**src/rtl/regfile_param.sv**
```systemverilog
// regfile_param: 2^ADDR_WIDTH x DATA_WIDTH register file with one write port,
// two combinational read ports, optional hardwired zero register, optional
// write-to-read bypass, a pending-write scoreboard and a sequenced bulk clear.
module regfile_param #(
  parameter int DATA_WIDTH = 32,
  parameter int ADDR_WIDTH = 5,
  parameter int ZERO_REG   = 1,
  parameter int BYPASS     = 1
) (
  input  logic                  clock,
  input  logic                  ctrl_reset_n,
  input  logic                  ctrl_writeEnable,
  input  logic [ADDR_WIDTH-1:0] ctrl_writeReg,
  input  logic [DATA_WIDTH-1:0] data_writeReg,
  input  logic [ADDR_WIDTH-1:0] ctrl_readRegA,
  input  logic [ADDR_WIDTH-1:0] ctrl_readRegB,
  output logic [DATA_WIDTH-1:0] data_readRegA,
  output logic [DATA_WIDTH-1:0] data_readRegB,
  input  logic                  ctrl_claimEnable,
  input  logic [ADDR_WIDTH-1:0] ctrl_claimReg,
  output logic                  busy_readRegA,
  output logic                  busy_readRegB,
  input  logic                  ctrl_clear,
  output logic                  clear_busy
);
  localparam int DEPTH  = 1 << ADDR_WIDTH;
  localparam bit LP_ZR  = (ZERO_REG != 0);
  localparam bit LP_BYP = (BYPASS != 0);
  localparam int NPORTS = 2;

  typedef enum logic {S_IDLE, S_CLEAR} state_t;

  state_t                           r_state;
  logic [ADDR_WIDTH-1:0]            r_idx;
  logic                             r_clear_busy;
  logic [DEPTH-1:0][DATA_WIDTH-1:0] r_mem;
  logic [DEPTH-1:0]                 r_busy;

  logic w_idle, w_wr_en, w_claim_en;

  // Writes and claims only land in IDLE; the zero register swallows both.
  assign w_idle     = (r_state == S_IDLE);
  assign w_wr_en    = w_idle && ctrl_writeEnable && !(LP_ZR && (ctrl_writeReg == '0));
  assign w_claim_en = w_idle && ctrl_claimEnable && !(LP_ZR && (ctrl_claimReg == '0));
  assign clear_busy = r_clear_busy;

  // Bulk-clear sequencer: one register zeroed per cycle, index wraps back to IDLE.
  always_ff @(posedge clock or negedge ctrl_reset_n) begin
    if (!ctrl_reset_n) begin
      r_state      <= S_IDLE;
      r_idx        <= '0;
      r_clear_busy <= 1'b0;
    end else begin
      case (r_state)
        S_IDLE: begin
          if (ctrl_clear) begin
            r_state      <= S_CLEAR;
            r_idx        <= '0;
            r_clear_busy <= 1'b1;
          end
        end
        S_CLEAR: begin
          r_idx <= r_idx + 1'b1;
          if (&r_idx) begin
            r_state      <= S_IDLE;
            r_clear_busy <= 1'b0;
          end
        end
        default: begin
          r_state      <= S_IDLE;
          r_clear_busy <= 1'b0;
        end
      endcase
    end
  end

  // Array update: sweep zeroing in CLEAR, normal writes in IDLE (including the
  // cycle ctrl_clear is seen; the sweep later zeroes that register anyway).
  always_ff @(posedge clock or negedge ctrl_reset_n) begin
    if (!ctrl_reset_n) begin
      r_mem <= '0;
    end else if (r_state == S_CLEAR) begin
      r_mem[r_idx] <= '0;
    end else if (w_wr_en) begin
      r_mem[ctrl_writeReg] <= data_writeReg;
    end
  end

  // Pending-write scoreboard; claim is applied last so it wins over a same-cycle write.
  always_ff @(posedge clock or negedge ctrl_reset_n) begin
    if (!ctrl_reset_n) begin
      r_busy <= '0;
    end else if (w_idle && ctrl_clear) begin
      r_busy <= '0;
    end else if (w_idle) begin
      if (w_wr_en)    r_busy[ctrl_writeReg] <= 1'b0;
      if (w_claim_en) r_busy[ctrl_claimReg] <= 1'b1;
    end
  end

  logic [NPORTS-1:0][ADDR_WIDTH-1:0] w_raddr;
  logic [NPORTS-1:0][DATA_WIDTH-1:0] w_rdata;
  logic [NPORTS-1:0]                 w_rbusy;

  assign w_raddr = {ctrl_readRegB, ctrl_readRegA};

  for (genvar p = 0; p < NPORTS; p++) begin : g_rd
    logic w_zero, w_hit, w_claim_hit;
    assign w_zero      = LP_ZR && (w_raddr[p] == '0);
    // Bypass never fires in reset or during the sweep, nor for the zero register.
    assign w_hit       = LP_BYP && ctrl_reset_n && w_idle && ctrl_writeEnable &&
                         (ctrl_writeReg == w_raddr[p]) && !w_zero;
    assign w_claim_hit = ctrl_claimEnable && (ctrl_claimReg == w_raddr[p]);
    // Read mux: zero register, then forwarded write data, then array contents.
    always_comb begin
      w_rdata[p] = r_mem[w_raddr[p]];
      w_rbusy[p] = r_busy[w_raddr[p]];
      if (w_zero) begin
        w_rdata[p] = '0;
        w_rbusy[p] = 1'b0;
      end else if (w_hit) begin
        w_rdata[p] = data_writeReg;
        if (!w_claim_hit) w_rbusy[p] = 1'b0;
      end
    end
  end

  assign data_readRegA = w_rdata[0];
  assign data_readRegB = w_rdata[1];
  assign busy_readRegA = w_rbusy[0];
  assign busy_readRegB = w_rbusy[1];

endmodule

```
**config.mk**
```make
export PLATFORM = asap7
export DESIGN_NAME = regfile_param
export DESIGN_NICKNAME = d
export VERILOG_FILES = /design/src/rtl/regfile_param.sv
export SDC_FILE = /design/constraint.sdc
export NUM_CORES = 2
export LEC_CHECK = 0
export CORE_UTILIZATION = 45
export CORNER = WC
export CTS_CLUSTER_DIAMETER = 8
export DETAILED_ROUTE_END_ITERATION = 7
export DONT_BUFFER_PORTS = 1
export PLACE_DENSITY_LB_ADDON = 0.2
export SKIP_CTS_REPAIR_TIMING = 1
export SYNTH_ARGS = -nofsm -noshare
export SYNTH_HDL_FRONTEND = slang
export SYNTH_SLANG_ARGS = --single-unit
```
**constraint.sdc**
```tcl
# times in ps, capacitances in fF
create_clock -name clock -period 1040 [get_ports clock]
set_input_delay 312 -clock clock [delete_from_list [all_inputs] [get_ports clock]]
set_output_delay 312 -clock clock [all_outputs]
set_load 5 [all_outputs]
```
# [Word-level counts from Yosys, hierarchy flattened]
# Index checks and enable logic that the tools add are counted.
[op_classes] addsub=1 n_lt_le_gt_ge=8 n_eq_ne=7 muxes=43 n_bitwise=6 n_reduce_logical=27
[ops] cell="1024-bit 2-to-1 mux" n=2
[ops] cell="1024-bit AND" n=1
[ops] cell="1024-bit bitwise mux" n=1
[ops] cell="1024-bit inverter" n=1
[ops] cell="32-bit 2-to-1 mux" n=14
[ops] cell="32-bit binary-select mux with 5-bit select" n=2
[ops] cell="32-bit demux with 5-bit select" n=2
[ops] cell="32-bit AND" n=1
[ops] cell="32-bit inverter" n=1
[ops] cell="32-bit bitwise OR" n=1
[ops] cell="5-bit by 6-bit < comparator with 1-bit output (second input constant)" n=5
[ops] cell="5-bit == test" n=4
[ops] cell="5-bit zero test" n=4
[ops] cell="1-bit logical AND" n=16
[ops] cell="5-bit by 1-bit greater-or-equal comparator with 1-bit output (second input constant)" n=3
[ops] cell="1-bit 2-to-1 mux" n=14
[ops] cell="1-bit binary-select mux with 5-bit select" n=2
[ops] cell="1-bit demux with 5-bit select" n=2
[ops] cell="5-bit case mux with 2 select lines" n=1
[ops] cell="5-bit by 1-bit adder with 5-bit output (second input constant)" n=1
[ops] cell="5-bit 2-to-1 mux" n=1
[ops] cell="5-bit AND reduction" n=1
[ops] cell="1-bit zero test" n=4
[ops] cell="2-bit by 1-bit != test with 1-bit output (second input constant)" n=2
[ops] cell="other kinds (5)" n=6
[word_totals] register_bits=1063 inputBits=57 out_inout_bits=67 word_cells=128

# [Depth between registers and ports, before layout]
[logic_depth] ltp_word=13 ltp_mapped=10 mapped_depth_nobuf=6

# [Worst setup path before layout]
# Ideal clock, no wire load.
[synth_path] path_type="input to output" start="input ctrl_readRegA[3]" end="output data_readRegA[21]" arrival_ps=680.8 required_time_ps=728.0 path_slack_ps=47.2 path_stages=9 path_buffers=3 path_cell_list="BUFx3 -> OR2x2 -> BUFx3 -> OR4x1 -> BUFx3 -> INVx1 -> OA222x2 -> AND3x1 -> AO21x1"
[synth_between] elab_chain_cells=5 word_cells_on_any_way=9 classes_between="eq/ne: 1; mux: 4; reduce/logical: 4"
[synth_rtl] item="start, declared" line="15" source="input logic [ADDR_WIDTH-1:0] ctrl_readRegA,"
[synth_rtl] item="branches (longest 4 deep; another with 32-bit binary-select mux with 5-bit select)"
[synth_rtl] item="32-bit 2-to-1 mux (*)" line="118" source="if (w_zero) begin"
[synth_rtl] item="end, declared" line="17" source="output logic [DATA_WIDTH-1:0] data_readRegA,"
# Mark *: on every way between the ends. The select of a mux whose other input is x is not followed.

# [Final worst setup path]
[layout_path] start="input ctrl_readRegB[2]" end="output data_readRegB[26]"
[layout_between] elab_chain_cells=5 word_cells_on_any_way=9 classes_between="eq/ne: 1; mux: 4; reduce/logical: 4"
[layout_rtl] item="start, declared" line="16" source="input logic [ADDR_WIDTH-1:0] ctrl_readRegB,"
[layout_rtl] item="branches (longest 4 deep; another with 32-bit binary-select mux with 5-bit select)"
[layout_rtl] item="32-bit 2-to-1 mux (*)" line="118"
[layout_rtl] item="end, declared" line="18" source="output logic [DATA_WIDTH-1:0] data_readRegB,"
# Marks and branches as above.

==> impl_results.md <==
- Remaining max-slew budget at the tightest pin: -50.9%
- Number of buffers created by CTS: around 110
- Startpoint Class: input port
- Number of register bits inferred by synthesis: between 1,000 and 1,500
- Post-route ant nets: 0
- Vertical die dimension: approximately 50 um
- Fraction of post-synthesis cell area in the top cell type by area: about two fifths
- Post-synthesis to final-layout area growth: 8.91%
- M3 Routed Length: approximately 19 mm
- Sequential cell area: 403 um2
- Layout Skew: 19.2 ps
- Main area contributors after synthesis: DFFASRHQNx1_ASAP7_75t_R 40%, BUFx2_ASAP7_75t_R 10%, OA211x2_ASAP7_75t_R 9.0%
- H-tree depth: 3
- Worst hold path type: reg2reg
- Most common library cells after synthesis: 1,452 x BUFx2_ASAP7_75t_R, 1,112 x INVx1_ASAP7_75t_R, 1,063 x DFFASRHQNx1_ASAP7_75t_R
- Crit path max fanout: 67
- Synth Warn #: 1
- Highest routed metal layer: M7
- Aggregate routed wire length: about 40 mm
- CTS tree: done
- Row cnt: 175
- Primary flip-flop cell chosen by synthesis mapping: DFFASRHQNx1_ASAP7_75t_R
- Async set-reset flop share out of synthesis: 100%
- Outcome: finished, violations left
- Violations in the final reports: slew limit, setup timing
- Synth Instances: 8,005
- Length of the first detailed-routing pass in iterations: 8
- Number of vias in the routed layout: between 80,000 and 90,000
- Die Area: about 2500 um2
- Setup slack after layout: -205 ps
- Final net count: between 8,000 and 9,000
- Type of destination of the critical path: primary output
- Maximum vdd drop: around 0.0022 V
- Period minus WS final: 1245 ps
- Count of boundary I/O pins: 124
- Share of the cycle needed by the critical path after routing: 120%
- Later-pin clock latency in the skew report: ~150 ps
- Total setup violations reported at the end of the flow: 66
- Final count of pins violating max slew: ~130
- Overflow left after global routing: 0
- CP required: 728 ps
- Wire length on M2: approximately 11 mm
- Number of I/O port buffers: 0
- Unrepaired setup endpoints after global routing: yes
- Ratio of total power to cell area: between 2000 and 3000 nW/um2
- Share of layout cells above drive strength 1: 26.9%
- Yosys top cell by area: DFFASRHQNx1_ASAP7_75t_R
- Synth cell types: 39
- Number of filler instances in the final layout: between 10,000 and 15,000
- Critical path data arrival time: 933 ps
- Most common cell in the synthesized netlist: BUFx2_ASAP7_75t_R
- Detailed Place HPWL: roughly 22 mm
- Wire length of the first global-routing pass: between 50 and 60 mm
- Fmax: roughly 800 MHz
- Worst slew pin tran: 483 ps
- Leak Pwr: around 12 uW
- Total track usage: around 18%
- Max Buffers Root-to-Sink: 3
- Mean post-synth cell area: approximately 0.13 um2
- Post-synthesis sequential area ratio: approximately two fifths
- DRC violation total after the first TritonRoute iteration: between 3,000 and 4,000
- Vias per Instance: slightly below 10
- Effective utilization at floorplan: between 40 and 50%
- Overall die width: between 40 and 50 um
- Number of instances in the placed design: roughly 8,300
- Non-filler instance count after layout: 8,703
- Maximum number of pins on one net before global-route repair: approximately 240
- Combined area of all synthesized cells: a little over 1000 um2
- Final antenna diode count: 0
- Clock sink total: roughly 1,100
- Total area of multi-input combinational cells: approximately 450 um2
- Max cap viols: 0
- Routed length per instance: ~4.5 um
- Final core occ: about half
- Vias in the first global route: slightly below 70,000
- Final RePlAce weighted congestion: about 0.62
- Routed wire length on M4: slightly below 8 mm
- Final-report hold violation count: 0
- Core Region: approximately 2200 um2
- Clk pin slew, worst setup/hold paths: between 15 and 20 ps
- Root buffer cell: BUFx16f_ASAP7_75t_R
- Critical path class: in2out
- Post-route DRC violation count: 0
-- through the flow --
step                area [um2]  hold slack [ps]  setup WS (ps)  TNS (ps)  power, uW
floorplan                 1070             80.8           47.2         0       1390
global placement          1010             84.0           -452    -10391       1480
detailed placement        1010             86.3           -474    -10152       1480
CTS                       1070             86.3           -460    -10021       2870
global route              1110             90.0           -182     -8669       2990
finish                    1110             85.8           -205     -9733       2940
-- power breakdown --
| part | leakage, uW | switching, uW | internal, uW |
|---|---|---|---|
| combinational | 8.62 | 424 | 306 |
| sequential | 1.93 | 77.1 | 716 |
| clock | 1.30 | 500 | 902 |
-- worst paths after layout --
check                                 start                 to  slack (ps)  cells past startpoint
max reg2reg                         r_state        r_mem[1008]         133                      7
min reg2reg                      clear_busy         clear_busy          86                      1
min                              clear_busy         clear_busy          86                      1
max in group asynchronous      ctrl_reset_n         r_mem[132]         402                      4
max                        ctrl_readRegB[2]  data_readRegB[26]        -205                      9
min in group asynchronous      ctrl_reset_n          r_mem[39]         129                      0
-- registers in the layout (all words and copies together), names as in the netlist --
name,count
r_busy,32
clear_busy,1
r_mem,1024
r_idx,5
r_state,1
-- metal layers --
layer | vias to the layer above | GRT usage, %
M1 | 26800 | -
M2 | 48300 | 38.0
M3 | 10200 | 35.5
M4 | 1208 | 8.19
M5 | 78 | 5.52
M6 | 14 | 0.128
M7 | - | 0.0945
-- final cells by class --
type,instances,share of cell area (%)
tie,1063,4.19
inverter,1115,4.46
sequential,1063,36.3
timing repair buffer,571,7.56
clock inverter,80,1.43
clock buffer,125,4.48
multi-input combinational,4248,40.4
tap,438,1.15
-- cell usage in the layout, fill, tap and decap left out, types with 83 or more instances in the layout --
master	n
INVx1_ASAP7_75t_R	1108
DFFASRHQNx1_ASAP7_75t_R	1063
TIEHIx1_ASAP7_75t_R	1063
NAND2x1_ASAP7_75t_R	788
OA211x2_ASAP7_75t_R	785
AO32x1_ASAP7_75t_R	772
AO21x1_ASAP7_75t_R	452
OA21x2_ASAP7_75t_R	281
AO22x1_ASAP7_75t_R	259
AND2x2_ASAP7_75t_R	233
BUFx2_ASAP7_75t_R	170
NOR2x1_ASAP7_75t_R	146
BUFx6f_ASAP7_75t_R	139
BUFx24_ASAP7_75t_R	127
OR4x1_ASAP7_75t_R	121
BUFx3_ASAP7_75t_R	91
AND3x1_ASAP7_75t_R	89
OR3x1_ASAP7_75t_R	83
-- worst max-delay path, stage by stage --
cell                 delay (ps)
NOR2x2_ASAP7_75t_R           98
BUFx3_ASAP7_75t_R            51
BUFx6f_ASAP7_75t_R           34
OA211x2_ASAP7_75t_R          58
AO21x1_ASAP7_75t_R           33
OA33x2_ASAP7_75t_R           74
AO32x1_ASAP7_75t_R           52
AO21x2_ASAP7_75t_R           49
BUFx6f_ASAP7_75t_R           36
-- kinds of logic (layout without fill, tap and decap cells) --
family | Yosys count | in the layout | share of synthesized area (%)
XOR/XNOR | 19 | 19 | 0.299
AO/OA/AOI/OAI | 2709 | 2709 | 30.3
buffers and inverters | 2693 | 1891 | 16.6
AND/OR/NAND/NOR | 1520 | 1520 | 13.3
other | 1 | 1063 | 0.00429
flip-flops | 1063 | 1063 | 39.5
Note: power is estimated with default switching activity, not from simulation.
